<file path="src/rtl/uart_tx_arbiter.sv">
// uart_tx_arbiter: round-robin, packet-locked arbiter feeding one UART transmitter from four byte sources.
// Define UART_ARB_TIMEOUT_EN to enable the WAIT_DONE watchdog and the sticky timeout_err flag.
`timescale 1ns/1ps
module uart_tx_arbiter #(
  parameter int unsigned GAP_CYCLES     = 2,
  parameter int unsigned TIMEOUT_CYCLES = 20000
) (
  input  logic        clk,
  input  logic        rst_n,
  input  logic [3:0]  req_valid,
  input  logic [3:0]  req_last,
  input  logic [31:0] req_data,
  output logic [3:0]  req_ready,
  output logic [3:0]  grant,
  output logic        busy,
  output logic [7:0]  tx_data,
  output logic        tx_valid,
  input  logic        tx_done,
  output logic        timeout_err
);

  localparam int unsigned GW = (GAP_CYCLES > 1) ? $clog2(GAP_CYCLES) : 1;

  typedef enum logic [1:0] {
    IDLE      = 2'd0,
    LOAD      = 2'd1,
    WAIT_DONE = 2'd2,
    GAP       = 2'd3
  } state_t;

  state_t          state, state_nxt;
  logic [1:0]      idx, idx_nxt;
  logic [1:0]      last_grant, last_grant_nxt;
  logic            pkt_last, pkt_last_nxt;
  logic [GW-1:0]   gap_cnt, gap_cnt_nxt;
  logic [3:0]      grant_nxt;
  logic [3:0]      ready_nxt;
  logic [7:0]      tx_data_nxt;
  logic            tx_valid_nxt;
  logic [1:0]      pick_c;
  logic            found_c;

`ifdef UART_ARB_TIMEOUT_EN
  localparam int unsigned TW = (TIMEOUT_CYCLES > 1) ? $clog2(TIMEOUT_CYCLES) : 1;
  logic [TW-1:0]   to_cnt, to_cnt_nxt;
  logic            timeout_nxt;
`else
  logic            unused_timeout;
  assign unused_timeout = ^TIMEOUT_CYCLES;
  assign timeout_err    = 1'b0;
`endif

  // Round-robin search starting one past the previous owner.
  always_comb begin
    pick_c  = last_grant;
    found_c = 1'b0;
    for (int k = 1; k <= 4; k++) begin
      if (!found_c && req_valid[last_grant + 2'(k)]) begin
        pick_c  = last_grant + 2'(k);
        found_c = 1'b1;
      end
    end
  end

  // Next-state and next-output logic.
  always_comb begin
    state_nxt      = state;
    idx_nxt        = idx;
    last_grant_nxt = last_grant;
    pkt_last_nxt   = pkt_last;
    gap_cnt_nxt    = gap_cnt;
    grant_nxt      = grant;
    ready_nxt      = '0;
    tx_data_nxt    = tx_data;
    tx_valid_nxt   = tx_valid;
`ifdef UART_ARB_TIMEOUT_EN
    to_cnt_nxt     = to_cnt;
    timeout_nxt    = timeout_err;
`endif
    unique case (state)
      IDLE: begin
        grant_nxt = '0;
        if (found_c) begin
          idx_nxt   = pick_c;
          grant_nxt = 4'b0001 << pick_c;
          state_nxt = LOAD;
        end
      end
      LOAD: begin
        if (req_valid[idx]) begin
          tx_data_nxt    = req_data[{idx, 3'b000} +: 8];
          tx_valid_nxt   = 1'b1;
          pkt_last_nxt   = req_last[idx];
          ready_nxt[idx] = 1'b1;
          state_nxt      = WAIT_DONE;
`ifdef UART_ARB_TIMEOUT_EN
          to_cnt_nxt     = '0;
`endif
        end
      end
      WAIT_DONE: begin
        if (tx_done) begin
          tx_valid_nxt = 1'b0;
          gap_cnt_nxt  = '0;
          state_nxt    = GAP;
        end
`ifdef UART_ARB_TIMEOUT_EN
        // Abandon the packet; the owner still counts as served for rotation.
        else if (to_cnt == TW'(TIMEOUT_CYCLES - 1)) begin
          tx_valid_nxt   = 1'b0;
          timeout_nxt    = 1'b1;
          last_grant_nxt = idx;
          grant_nxt      = '0;
          state_nxt      = IDLE;
        end else begin
          to_cnt_nxt = to_cnt + TW'(1);
        end
`endif
      end
      GAP: begin
        if (!tx_done) begin
          if (32'(gap_cnt) + 32'd1 >= GAP_CYCLES) begin
            if (pkt_last) begin
              last_grant_nxt = idx;
              grant_nxt      = '0;
              state_nxt      = IDLE;
            end else begin
              state_nxt = LOAD;
            end
          end else begin
            gap_cnt_nxt = gap_cnt + GW'(1);
          end
        end
      end
      default: state_nxt = IDLE;
    endcase
  end

  // State and registered outputs.
  always_ff @(posedge clk or negedge rst_n) begin
    if (!rst_n) begin
      state      <= IDLE;
      idx        <= '0;
      last_grant <= 2'd3;
      pkt_last   <= 1'b0;
      gap_cnt    <= '0;
      grant      <= '0;
      req_ready  <= '0;
      busy       <= 1'b0;
      tx_data    <= '0;
      tx_valid   <= 1'b0;
    end else begin
      state      <= state_nxt;
      idx        <= idx_nxt;
      last_grant <= last_grant_nxt;
      pkt_last   <= pkt_last_nxt;
      gap_cnt    <= gap_cnt_nxt;
      grant      <= grant_nxt;
      req_ready  <= ready_nxt;
      busy       <= (state_nxt != IDLE);
      tx_data    <= tx_data_nxt;
      tx_valid   <= tx_valid_nxt;
    end
  end

`ifdef UART_ARB_TIMEOUT_EN
  // Watchdog counter and sticky error flag.
  always_ff @(posedge clk or negedge rst_n) begin
    if (!rst_n) begin
      to_cnt      <= '0;
      timeout_err <= 1'b0;
    end else begin
      to_cnt      <= to_cnt_nxt;
      timeout_err <= timeout_nxt;
    end
  end
`endif

endmodule

</file>
<file path="config.mk">
export PLATFORM = ihp-sg13g2
export DESIGN_NAME = uart_tx_arbiter
export DESIGN_NICKNAME = d
export VERILOG_FILES = /design/src/rtl/uart_tx_arbiter.sv
export SDC_FILE = /design/constraint.sdc
export NUM_CORES = 1
export LEC_CHECK = 0
export ABC_AREA = 1
export BUFFER_PORTS_ARGS = -buffer_cell sg13g2_buf_2
export CORE_UTILIZATION = 55
export CTS_BUF_LIST = sg13g2_buf_4
export DETAILED_ROUTE_END_ITERATION = 8
export PLACE_DENSITY = 0.89
export SLEW_MARGIN = 15
export SYNTH_ARGS = -nofsm -noshare
export SYNTH_HDL_FRONTEND = slang
export SYNTH_SLANG_ARGS = --single-unit
</file>
<file path="constraint.sdc">
create_clock -name clk -period 1.8 [get_ports clk]
set_clock_uncertainty 0.15 [all_clocks]
set_input_delay 0.36 -clock clk [delete_from_list [all_inputs] [get_ports clk]]
set_output_delay 0.36 -clock clk [all_outputs]
set_load 0.01 [all_outputs]
</file>
==> qor.log, run 1 <==
qor: placed_design.numPortBuffers 60
qor: critical_path.required 1.73 ns
qor: grt.grt_use_total 0.0735
qor: floorplanning.fp.dieW 106 um
qor: finish.finalNetCount 299
qor: clock_tree.clk_pin_slew_worst_paths 0.05 ns
qor: timing.setup_total_negative_slack 0 ns
qor: routing.routed_wl 5710 um
qor: critical_path.critical_path.startpoint_type register
qor: hold_path.worst_hold_path_type register to register
qor: timing.relSlewSlack 0.916
qor: logic_synthesis.synth-seq-area-share 0.460
qor: timing.report.final.setup_viol 0
qor: timing.report.final.hold_viol_count 0
qor: clock_tree.cts_tree built
qor: power.ir_worst_vdd 0.00998 V
qor: critical_path.worst-r2r-cell-count 9
qor: job.maxCapViolations 0
qor: logic_synthesis.yosysUniqueCellTypes 28
qor: clock_tree.clock_root_buffer_master sg13g2_buf_4
qor: grt.number_of_antenna_violations_at_the_first_check_in_global_routing 0
qor: timing.final_period_minus_worst_setup_slack 1.47 ns
qor: timing.report.final.slew_viol_count 0
qor: finish.antennaDiodeCount 0
qor: routing.drt_first_pass_iters 4
qor: critical_path.critPathCaptureType register
qor: grt.grt_start_max_net_pins 9
qor: timing.max_fanout_violation_count 0
qor: logic_synthesis.synth_top_flop_cell sg13g2_dfrbpq_1
qor: run_status.run_status finished clean
qor: floorplanning.io_pins 62
qor: floorplanning.rows 18
qor: hold_path.worst_hold_path.num_cells 2
qor: grt.via_count_of_the_first_global_routing_pass 1504
qor: timing.max_freq 681 MHz
qor: finish.syn_to_final_growth 22.9%
qor: finish.layout_commonest_cell sg13g2_buf_2
qor: power.cellLeakagePower 0.106 uW
qor: routing.first_iter_violations 77
qor: timing.final_min_period_over_clock_period 0.816
qor: logic_synthesis.synth_seq_cells 26
qor: routing.wire_per_inst 22.3 um
qor: clock_tree.cts_htree_levels 2
qor: placed_design.hpwlAfterDp 4820 um
qor: routing.drt_drc_violations_left 0
qor: logic_synthesis.portion_of_synthesized_cell_area_occupied_by_the_leading_cell_type 0.460
qor: critical_path.worst_path_dominant_cell_family flip-flops
qor: logic_synthesis.postSynthNetCount 224
qor: critical_path.max_stage_delay 0.28 ns
qor: logic_synthesis.avgSynthCellArea 15.3 um2
qor: timing.setup_repair_after_global_routing_missed_its_margin no
qor: finish.fill_cells 250
qor: clock_tree.ctsHoldBuffers 0
qor: logic_synthesis.syn-cell-area 0.00277 mm2
qor: placed_design.detailedPlace.worstSlack 0.344 ns
qor: logic_synthesis.synth_top_cells_by_area sg13g2_dfrbpq_1 46%, sg13g2_nand2_1 8.4%, sg13g2_a22oi_1 7.1%
qor: critical_path.slowest_stage_cell_cp sg13g2_dfrbpq_1
qor: floorplanning.initial_utilization 0.577
qor: timing.worst_hold_slack 0.136 ns
qor: critical_path.path_buf_inv 2
qor: routing.detail_route.vias_per_cell 5.64
qor: grt.grt_overflow_total 0
qor: clock_tree.cts.repair_timing.setup_buffer_count 0
qor: routing.ant_nets 0
qor: floorplanning.num_tap_cells 0
qor: logic_synthesis.netlist_instances 181
qor: critical_path.timing_worst_setup_path_type register to register
qor: floorplanning.die_h 106 um
qor: finish.postLayoutCoreUtil 0.709
qor: clock_tree.max-clock-path-buffers 2
qor: critical_path.crit_chain buf_1, o21ai_1, nor2_2, inv_1, a21oi_2, xnor2_1, nor2_2, nand2_1, nand2_1
qor: critical_path.critical_path_depth 9
qor: routing.routed-via-count 1445
qor: power.areal_power_density_over_the_cells 746 mW/mm2
qor: clock_tree.cts_resized 0
qor: floorplanning.die-area 0.0112 mm2
qor: clock_tree.cts.sinks 26
qor: critical_path.cp_data_arrival_time 1.40 ns
qor: finish.layout-drive-gt1-share 0.375
qor: finish.final_cell_mix 60 x sg13g2_buf_2, 32 x sg13g2_nand2_1, 26 x sg13g2_dfrbpq_1, 18 x sg13g2_a22oi_1
qor: logic_synthesis.netlist.top_cell.by_area sg13g2_dfrbpq_1
qor: timing.pin_slew_with_the_least_headroom_to_its_limit 0.210 ns
qor: floorplanning.fp.coreArea 0.00480 mm2
qor: timing.layout_setup_ws 0.331 ns
qor: critical_path.critical_path.max_fanout 8
qor: logic_synthesis.yosysWarnings 1
qor: clock_tree.numCtsBuffers 5
qor: clock_tree.skew_pair_late_insertion_delay 0.20 ns
qor: placed_design.gp_congestion 0.476
qor: grt.grt_pass1_wl 9040 um
logic make-up (layout without fill, tap and decap cells):
family / Yosys count / in the layout / synth area share
AO/OA/AOI/OAI: 47 / 47 / 0.187
XOR/XNOR: 4 / 4 / 0.0210
buffers and inverters: 24 / 99 / 0.0760
flip-flops: 26 / 26 / 0.460
other: 1 / 1 / 0.00262
AND/OR/NAND/NOR: 79 / 79 / 0.253
per-layer routing:
layer   vias to the layer above  global-route usage  wire [um]
Metal2                      629               0.206       3400
Metal5                        -                   0          0
Metal3                       43               0.101       2080
Metal1                      773                   -          -
Metal4                        0                   0        231
final cells by class:
class | instances | area, um2 | area share
multi-input combinational | 130 | 1280 | 0.375
clock inverter | 2 | 10.9 | 0.00320
timing repair buffer | 72 | 631 | 0.186
clock buffer | 5 | 72.6 | 0.0213
tie | 1 | 7.26 | 0.00213
inverter | 20 | 129 | 0.0379
sequential | 26 | 1270 | 0.374
where the power goes:
| group | switching, uW | internal [uW] |
|---|---|---|
| logic | 657 | 461 |
| registers | 93.0 | 1100 |
| clock network | 119 | 106 |
sequential cells by signal (all words and copies together), names as in the netlist:
signal	count
tx_data	8
grant	4
req_ready	4
idx	2
last_grant	2
state	2
busy	1
gap_cnt	1
pkt_last	1
tx_valid	1
worst paths after layout:
check / start / to / slack (ns)
setup / recovery: last_grant[0]$_DFFE_PN1P_ / grant[1]$_DFFE_PN0P_ / 0.33
hold / removal: gap_cnt$_DFFE_PN0P_ / gap_cnt$_DFFE_PN0P_ / 0.14
setup reg to reg: last_grant[0]$_DFFE_PN1P_ / grant[1]$_DFFE_PN0P_ / 0.33
hold reg to reg: gap_cnt$_DFFE_PN0P_ / gap_cnt$_DFFE_PN0P_ / 0.14
max in group asynchronous: rst_n / tx_data[4]$_DFFE_PN0P_ / 0.98
min in group asynchronous: rst_n / idx[1]$_DFFE_PN0P_ / 0.24
stage by stage:
step,std cells,area (um2),power (uW)
3_3_place_gp,249,3320,2290
6_report,256,3400,2540
4_1_cts,256,3400,2550
2_1_floorplan,181,2770,2040
3_5_place_dp,249,3320,2310
5_1_grt,256,3400,2720
worst min-delay path, cell delays in order, from the launching register on:
cell	delay, ns
sg13g2_dfrbpq_1	0.19
sg13g2_a21oi_1	0.04
sg13g2_nor2_1	0.03
synthesized netlist by cell type (2+ instances only):
cell / number
sg13g2_a21o_1: 9
sg13g2_a21oi_1: 7
sg13g2_a21oi_2: 5
sg13g2_a22oi_1: 18
sg13g2_buf_4: 2
sg13g2_dfrbpq_1: 26
sg13g2_inv_1: 15
sg13g2_inv_2: 4
sg13g2_nand2_1: 32
sg13g2_nand2_2: 8
sg13g2_nand3_1: 2
sg13g2_nand4_1: 2
sg13g2_nor2_1: 17
sg13g2_nor2_2: 6
sg13g2_nor2b_1: 2
sg13g2_nor2b_2: 4
sg13g2_nor3_1: 2
sg13g2_o21ai_1: 8
sg13g2_xnor2_1: 3
Note: power is estimated with default switching activity, not from simulation.
==> run 2: changes to the inputs <==
--- a/config.mk
+++ b/config.mk
@@ -7,10 +7,10 @@
 export LEC_CHECK = 0
 export ABC_AREA = 1
 export BUFFER_PORTS_ARGS = -buffer_cell sg13g2_buf_2
-export CORE_UTILIZATION = 55
+export CORE_UTILIZATION = 52
 export CTS_BUF_LIST = sg13g2_buf_4
 export DETAILED_ROUTE_END_ITERATION = 8
-export PLACE_DENSITY = 0.89
+export PLACE_DENSITY = 0.85
 export SLEW_MARGIN = 15
 export SYNTH_ARGS = -nofsm -noshare
 export SYNTH_HDL_FRONTEND = slang
==> constraint.sdc (replaced) <==
create_clock -name clk -period 1.4 [get_ports clk]
set_clock_uncertainty 0.15 [all_clocks]
set_input_delay 0.28 -clock clk [delete_from_list [all_inputs] [get_ports clk]]
set_output_delay 0.28 -clock clk [all_outputs]
set_load 0.01 [all_outputs]
==> run 2 against run 1 <==
Sequential cell count unchanged. Utilization decreased by 0.63 points. Largest cell class unchanged. Global-route usage decreased by 0.27 points. Critical path type unchanged. Total power increased by 32%. Critical path depth unchanged. Largest power group is now combinational logic. Critical endpoint is now tx_data[6]$_DFFE_PN0P_. First-iteration DRC count decreased by 9.1%. Clock power increased by 28%. Register-to-register slack got worse by 0.24 ns. Clock-buffer cell count unchanged. Worst hold slack improved by 0.0057 ns.
==> qor.log, run 2 (synthesized netlist as in run 1, its figures left out) <==
qor: timing.final_period_minus_worst_setup_slack 1.31 ns [-0.163 ns]
qor: placed_design.numPortBuffers 60 [unchanged]
qor: clock_tree.cts_tree built
qor: clock_tree.clock_root_buffer_master sg13g2_buf_4
qor: placed_design.gp_congestion 0.476 [about the same]
qor: timing.max_freq 766 MHz [+13%]
qor: clock_tree.max-clock-path-buffers 2 [unchanged]
qor: grt.via_count_of_the_first_global_routing_pass 1471 [-2.2%]
qor: clock_tree.cts_htree_levels 2 [unchanged]
qor: routing.drt_first_pass_iters 4 [unchanged]
qor: critical_path.critical_path.reg2reg.startpoint idx[1]$_DFFE_PN0P_
qor: clock_tree.clk_pin_slew_worst_paths 0.05 ns [about the same]
qor: hold_path.worst_hold_path_type register to register
qor: floorplanning.num_tap_cells 0 [unchanged]
qor: critical_path.slowest_stage_cell_cp sg13g2_dfrbpq_1
qor: routing.first_iter_violations 70 [-9.1%]
qor: grt.grt_start_max_net_pins 9 [unchanged]
qor: critical_path.critical_path.startpoint_type register
qor: timing.pin_slew_with_the_least_headroom_to_its_limit 0.221 ns [+0.0105 ns]
qor: power.power.clock.fraction 0.086 [-0.003]
qor: timing.max_fanout_violation_count 0 [unchanged]
qor: floorplanning.io_pins 62 [unchanged]
qor: timing.relSlewSlack 0.912 [-0.00418]
qor: critical_path.crit_path_start idx[1]$_DFFE_PN0P_
qor: critical_path.required 1.33 ns [-0.40 ns]
qor: finish.layout_commonest_cell sg13g2_buf_2
qor: power.ir_worst_vdd 0.0201 V [+100%]
qor: timing.report.final.slew_viol_count 0 [unchanged]
qor: power.total_switching_power 1140 uW [+32%]
qor: timing.final_min_period_over_clock_period 0.932 [+0.117]
qor: finish.largest_register_ff_count 8 [unchanged]
qor: placed_design.hpwlAfterDp 4930 um [+2.4%]
qor: finish.antennaDiodeCount 0 [unchanged]
qor: routing.routed-via-count 1430 [-1.0%]
qor: grt.grt_overflow_total 0 [unchanged]
qor: grt.number_of_antenna_violations_at_the_first_check_in_global_routing 0 [unchanged]
qor: finish.finalNetCount 302 [+1.0%]
qor: finish.top_regs tx_data: 8 flops, grant: 4 flops, req_ready: 4 flops
qor: floorplanning.die_h 108 um [+1.9%]
qor: power.p_seq_frac 0.454 [-0.016]
qor: timing.report.final.setup_viol 0 [unchanged]
qor: routing.detail_route.vias_per_cell 5.52 [-2.2%]
qor: finish.post_layout_nonfiller_instances 259 [+1.2%]
qor: finish.fill_cells 251 [+0.40%]
qor: clock_tree.cts.sinks 26 [unchanged]
qor: clock_tree.skew_pair_late_insertion_delay 0.19 ns [about the same]
qor: power.power.switching_fraction 0.341 [-0.00142]
qor: finish.final_cell_mix 63 x sg13g2_buf_2, 32 x sg13g2_nand2_1, 25 x sg13g2_dfrbpq_1, 18 x sg13g2_a22oi_1
qor: critical_path.timing_worst_setup_path_type register to register
qor: critical_path.timing.rr.end tx_data[6]$_DFFE_PN0P_
qor: critical_path.worst-r2r-cell-count 9 [unchanged]
qor: routing.wire_per_inst 22.5 um [+0.94%]
qor: grt.grt_pass1_wl 9090 um [+0.48%]
qor: placed_design.dp.cells 250 [+0.40%]
qor: critical_path.crit_chain inv_1, nand2_1, nor2_1, nor4_2, nor2b_2, inv_2, buf_2, a21oi_2, a21o_1
qor: power.areal_power_density_over_the_cells 969 mW/mm2 [+30%]
qor: timing.setup_total_negative_slack 0 ns [unchanged]
qor: floorplanning.fp.coreArea 0.00493 mm2 [+2.7%]
qor: timing.report.final.hold_viol_count 0 [unchanged]
qor: power.comb_power_share 0.460 [+0.019]
qor: floorplanning.die-area 0.0117 mm2 [+3.8%]
qor: critical_path.setup.worst_path.end tx_data[6]$_DFFE_PN0P_
qor: critical_path.cp_data_arrival_time 1.23 ns [-0.17 ns]
qor: power.cell_internal_pwr 2210 uW [+33%]
qor: power.cellLeakagePower 0.110 uW [+3.8%]
qor: critical_path.critPathCaptureType register
qor: floorplanning.fp.dieW 108 um [+1.9%]
qor: routing.routed_wl 5830 um [+2.1%]
qor: routing.ant_nets 0 [unchanged]
qor: finish.layout-drive-gt1-share 0.394 [+0.0188]
qor: run_status.run_status finished clean
qor: job.maxCapViolations 0 [unchanged]
qor: finish.regMostFlops tx_data
qor: floorplanning.rows 18 [unchanged]
qor: finish.syn_to_final_growth 25.1%
qor: critical_path.critical_path.max_fanout 7 [-1]
qor: grt.grt_use_total 0.0707 [-0.00273]
qor: routing.drt_drc_violations_left 0 [unchanged]
qor: critical_path.ff2ff_setup_slack 0.09 ns [-0.24 ns]
qor: clock_tree.numCtsBuffers 5 [unchanged]
qor: critical_path.max_stage_delay 0.24 ns [-0.04 ns]
qor: floorplanning.initial_utilization 0.561 [-0.0153]
[run 2: cell types whose count changed in the layout (fill, tap and decap cells not counted)]
| cell | delta |
|---|---|
| sg13g2_buf_2 | +3 |
| sg13g2_dfrbpq_2 | +1 |
| sg13g2_buf_8 | +2 |
| sg13g2_buf_1 | -2 |
| sg13g2_dfrbpq_1 | -1 |
[run 2: routing by layer]
layer | wire [um] | GRT usage
Metal2 | 3590 | 0.194
Metal3 | 2090 | 0.100
Metal4 | 156 | 0
Metal5 | 0 | 0
[run 2: repair_timing]
| item | 4_1_cts | 5_1_grt |
|---|---|---|
| setup buffers | 0 | 2 |
| resized for setup | 0 | 2 |
| endpoints found under the setup margin | 0 | 7 |
| hold buffers | 0 | 0 |
[run 2: power by group through the flow]
stage          clock (uW)  sequential (uW)  combinational, uW
6_report              288             1520               1540
5_1_grt               323             1550               1720
4_1_cts               294             1530               1520
3_3_place_gp            0             1530               1480
2_1_floorplan           0             1550               1070
3_5_place_dp            0             1540               1500
[run 2: through the flow]
stage | cell area (um2) | util | total power, uW | hold WS, ns | setup slack (ns)
floorplan | 2770 | - | 2620 | 0.112 | 0.227
global placement | 3360 | 0.682 | 3010 | 0.124 | 0.0659
detailed placement | 3360 | 0.682 | 3040 | 0.129 | 0.0500
CTS | 3450 | 0.699 | 3340 | 0.142 | 0.0499
global route | 3460 | 0.702 | 3590 | 0.166 | -0.0110
finish | 3460 | 0.702 | 3350 | 0.142 | 0.0945
[run 2: worst min path at each step]
stage | startpoint | to | slack [ns] | cells after the start
2_1_floorplan | gap_cnt$_DFFE_PN0P_ | gap_cnt$_DFFE_PN0P_ | 0.11 | 2
3_3_place_gp | gap_cnt$_DFFE_PN0P_ | gap_cnt$_DFFE_PN0P_ | 0.12 | 2
3_5_place_dp | gap_cnt$_DFFE_PN0P_ | gap_cnt$_DFFE_PN0P_ | 0.13 | 2
4_1_cts | gap_cnt$_DFFE_PN0P_ | gap_cnt$_DFFE_PN0P_ | 0.14 | 2
5_1_grt | rst_n | busy$_DFF_PN0_ | 0.17 | 1
6_report | gap_cnt$_DFFE_PN0P_ | gap_cnt$_DFFE_PN0P_ | 0.14 | 2
[run 2: critical path: cells and delay by family, from the launching register on]
family,cells,cell delay [ns]
simple gates,4,0.38
buf+inv,3,0.27
flops,1,0.24
compound gates,2,0.14
[run 2: cell type report]
type	instances	area (um2)	area share
tie cells	1	7.26	0.00210
multi-input cells	130	1280	0.369
inverters	20	129	0.0372
flip-flops and latches	26	1280	0.368
clock buffers	5	72.6	0.0210
clock inverters	2	10.9	0.00314
repair buffers	75	691	0.200
==> run 3: changes to the inputs <==
--- a/config.mk
+++ b/config.mk
@@ -6,11 +6,13 @@
 export NUM_CORES = 1
 export LEC_CHECK = 0
 export ABC_AREA = 1
+export ABC_CLOCK_PERIOD_IN_PS = 1400
 export BUFFER_PORTS_ARGS = -buffer_cell sg13g2_buf_2
 export CORE_UTILIZATION = 52
 export CTS_BUF_LIST = sg13g2_buf_4
 export DETAILED_ROUTE_END_ITERATION = 8
 export PLACE_DENSITY = 0.85
+export RECOVER_POWER = 25
 export SLEW_MARGIN = 15
 export SYNTH_ARGS = -nofsm -noshare
 export SYNTH_HDL_FRONTEND = slang
==> run 3 against run 2 <==
Non-clock buffer count unchanged. Register-to-register slack barely moved. Sequential cell count unchanged. Sequential power about the same.
==> qor.log, run 3 (synthesized netlist as in run 1, its figures left out) <==
qor: critical_path.worst-r2r-cell-count 9 [unchanged]
qor: critical_path.timing.rr.end tx_data[6]$_DFFE_PN0P_
qor: finish.antennaDiodeCount 0 [unchanged]
qor: finish.fill_cells 250 [-0.40%]
qor: grt.grt_start_max_net_pins 9 [unchanged]
qor: timing.final_min_period_over_clock_period 0.933 [about the same]
qor: critical_path.cp_data_arrival_time 1.23 ns [about the same]
qor: timing.relSlewSlack 0.912 [about the same]
qor: placed_design.gp_congestion 0.476 [unchanged]
qor: critical_path.critical_path.reg2reg.startpoint idx[1]$_DFFE_PN0P_
qor: clock_tree.clock_root_buffer_master sg13g2_buf_4
qor: hold_path.worst_hold_path_type register to register
qor: floorplanning.initial_utilization 0.561 [unchanged]
qor: power.ir_worst_vdd 0.0201 V [about the same]
qor: grt.number_of_antenna_violations_at_the_first_check_in_global_routing 0 [unchanged]
qor: floorplanning.die_h 108 um [unchanged]
qor: floorplanning.fp.coreArea 0.00493 mm2 [unchanged]
qor: clock_tree.numCtsBuffers 5 [unchanged]
qor: power.cell_internal_pwr 2210 uW [about the same]
qor: timing.report.final.setup_viol 0 [unchanged]
qor: critical_path.critPathCaptureType register
qor: critical_path.timing_worst_setup_path_type register to register
qor: floorplanning.io_pins 62 [unchanged]
qor: routing.wire_per_inst 22.5 um [unchanged]
qor: clock_tree.cts_htree_levels 2 [unchanged]
qor: clock_tree.cts_tree built
qor: routing.dr_wl_metal3 2080 um [-0.29%]
qor: routing.wl_metal4 156 um [unchanged]
qor: power.p_seq_frac 0.455 [about the same]
qor: finish.layout_commonest_cell sg13g2_buf_2
qor: finish.top_regs tx_data: 8 flops, grant: 4 flops, req_ready: 4 flops
qor: power.total_switching_power 1140 uW [-0.18%]
qor: routing.detail_route.vias_per_cell 5.51 [-0.28%]
qor: critical_path.crit_path_start idx[1]$_DFFE_PN0P_
qor: grt.grt_pass1_wl 9090 um [unchanged]
qor: routing.metal2_length 3590 um [+0.17%]
qor: clock_tree.max-clock-path-buffers 2 [unchanged]
qor: grt.via_count_of_the_first_global_routing_pass 1471 [unchanged]
qor: finish.final_cell_mix 62 x sg13g2_buf_2, 32 x sg13g2_nand2_1, 25 x sg13g2_dfrbpq_1, 18 x sg13g2_a22oi_1
qor: grt.grt_use_total 0.0707 [unchanged]
qor: power.comb_power_share 0.460 [about the same]
qor: timing.worst_hold_slack 0.142 ns [unchanged]
qor: routing.top_layer Metal4
qor: floorplanning.fp.dieW 108 um [unchanged]
qor: routing.first_iter_violations 70 [unchanged]
qor: timing.report.final.slew_viol_count 0 [unchanged]
qor: finish.layout-drive-gt1-share 0.390 [-0.00386]
qor: timing.final_period_minus_worst_setup_slack 1.31 ns [+0.0000252 ns]
qor: finish.largest_register_ff_count 8 [unchanged]
qor: hold_path.timing.hold.worst.start gap_cnt$_DFFE_PN0P_
qor: timing.max_fanout_violation_count 0 [unchanged]
qor: finish.post_layout_inst_area 0.00346 mm2 [about the same]
qor: timing.report.final.hold_viol_count 0 [unchanged]
qor: finish.regMostFlops tx_data
qor: routing.drt_first_pass_iters 4 [unchanged]
qor: routing.routed-via-count 1426 [-0.28%]
qor: placed_design.hpwlAfterDp 4930 um [unchanged]
qor: timing.max_freq 766 MHz [about the same]
qor: clock_tree.clk_pin_slew_worst_paths 0.05 ns [about the same]
qor: floorplanning.die-area 0.0117 mm2 [unchanged]
qor: floorplanning.rows 18 [unchanged]
qor: grt.grt_overflow_total 0 [unchanged]
qor: power.power.clock.fraction 0.085 [about the same]
qor: placed_design.postPlaceCellArea 0.00336 mm2 [unchanged]
qor: clock_tree.ctsHoldBuffers 0 [unchanged]
qor: finish.syn_to_final_growth 25.0% [about the same]
qor: routing.ant_nets 0 [unchanged]
qor: job.maxCapViolations 0 [unchanged]
qor: placed_design.numPortBuffers 60 [unchanged]
qor: critical_path.critical_path.startpoint_type register
qor: finish.finalNetCount 302 [unchanged]
qor: critical_path.setup.worst_path.end tx_data[6]$_DFFE_PN0P_
qor: critical_path.required 1.33 ns [about the same]
qor: critical_path.critical_path.max_fanout 7 [unchanged]
qor: clock_tree.skew_pair_late_insertion_delay 0.19 ns [about the same]
qor: timing.pin_slew_with_the_least_headroom_to_its_limit 0.221 ns [+0.000138 ns]
qor: floorplanning.num_tap_cells 0 [unchanged]
qor: power.cellLeakagePower 0.111 uW [+0.29%]
qor: power.power.switching_fraction 0.341 [-0.000369]
qor: critical_path.ff2ff_setup_slack 0.09 ns [about the same]
qor: clock_tree.cts.sinks 26 [unchanged]
qor: routing.routed_wl 5830 um [unchanged]
qor: power.areal_power_density_over_the_cells 968 mW/mm2 [about the same]
qor: run_status.run_status finished clean
qor: routing.drt_drc_violations_left 0 [unchanged]
## run 3: through the flow
stage | worst slack [ns] | instances | setup TNS, ns | utilization | total power (uW)
2_1_floorplan | 0.227 | 181 | 0 | - | 2620
3_3_place_gp | 0.0659 | 250 | 0 | 0.682 | 3010
3_5_place_dp | 0.0500 | 250 | 0 | 0.682 | 3040
4_1_cts | 0.0499 | 257 | 0 | 0.699 | 3340
5_1_grt | -0.0110 | 259 | -0.0290 | 0.702 | 3590
6_report | 0.0945 | 259 | 0 | 0.702 | 3350
## run 3: cell type report
class	instances	area, um2	share of cell area
tie	1	7.26	0.00210
inverter	20	129	0.0372
multi-input combinational	130	1280	0.369
clock buffer	5	72.6	0.0210
clock inverter	2	10.9	0.00314
sequential	26	1280	0.368
timing repair buffer	75	689	0.199
## run 3: what timing repair did
| item | CTS | global route |
|---|---|---|
| endpoints found under the setup margin | 0 | 7 |
| resized for setup | 0 | 2 |
| setup buffers | 0 | 2 |
## run 3: power groups by stage
stage	Combinational (uW)	Clock, uW	Sequential, uW
final	1540	286	1520
after floorplan	1070	0	1550
after global placement	1480	0	1530
after global routing	1720	323	1550
after detailed placement	1500	0	1540
after CTS	1520	294	1530
## run 3: metal layers
metal	vias up	global-route usage
Metal1	781	-
Metal2	617	0.194
Metal3	28	0.100
Metal4	0	0
Metal5	-	0
## run 3: worst min-delay path by stage
stage / slack [ns] / end / cells after the start
finish: 0.14 / gap_cnt$_DFFE_PN0P_ / 2
global route: 0.17 / gap_cnt$_DFFE_PN0P_ / 2
CTS: 0.14 / gap_cnt$_DFFE_PN0P_ / 2
detailed placement: 0.13 / gap_cnt$_DFFE_PN0P_ / 2
global placement: 0.12 / gap_cnt$_DFFE_PN0P_ / 2
floorplan: 0.11 / gap_cnt$_DFFE_PN0P_ / 2
## run 3: worst max-delay path: stages (launching register included)
cell,delay (ns)
sg13g2_dfrbpq_1,0.24
sg13g2_inv_1,0.07
sg13g2_nand2_1,0.09
sg13g2_nor2_1,0.06
sg13g2_nor4_2,0.16
sg13g2_nor2b_2,0.07
sg13g2_inv_2,0.08
sg13g2_buf_2,0.12
sg13g2_a21oi_2,0.03
sg13g2_a21o_1,0.11
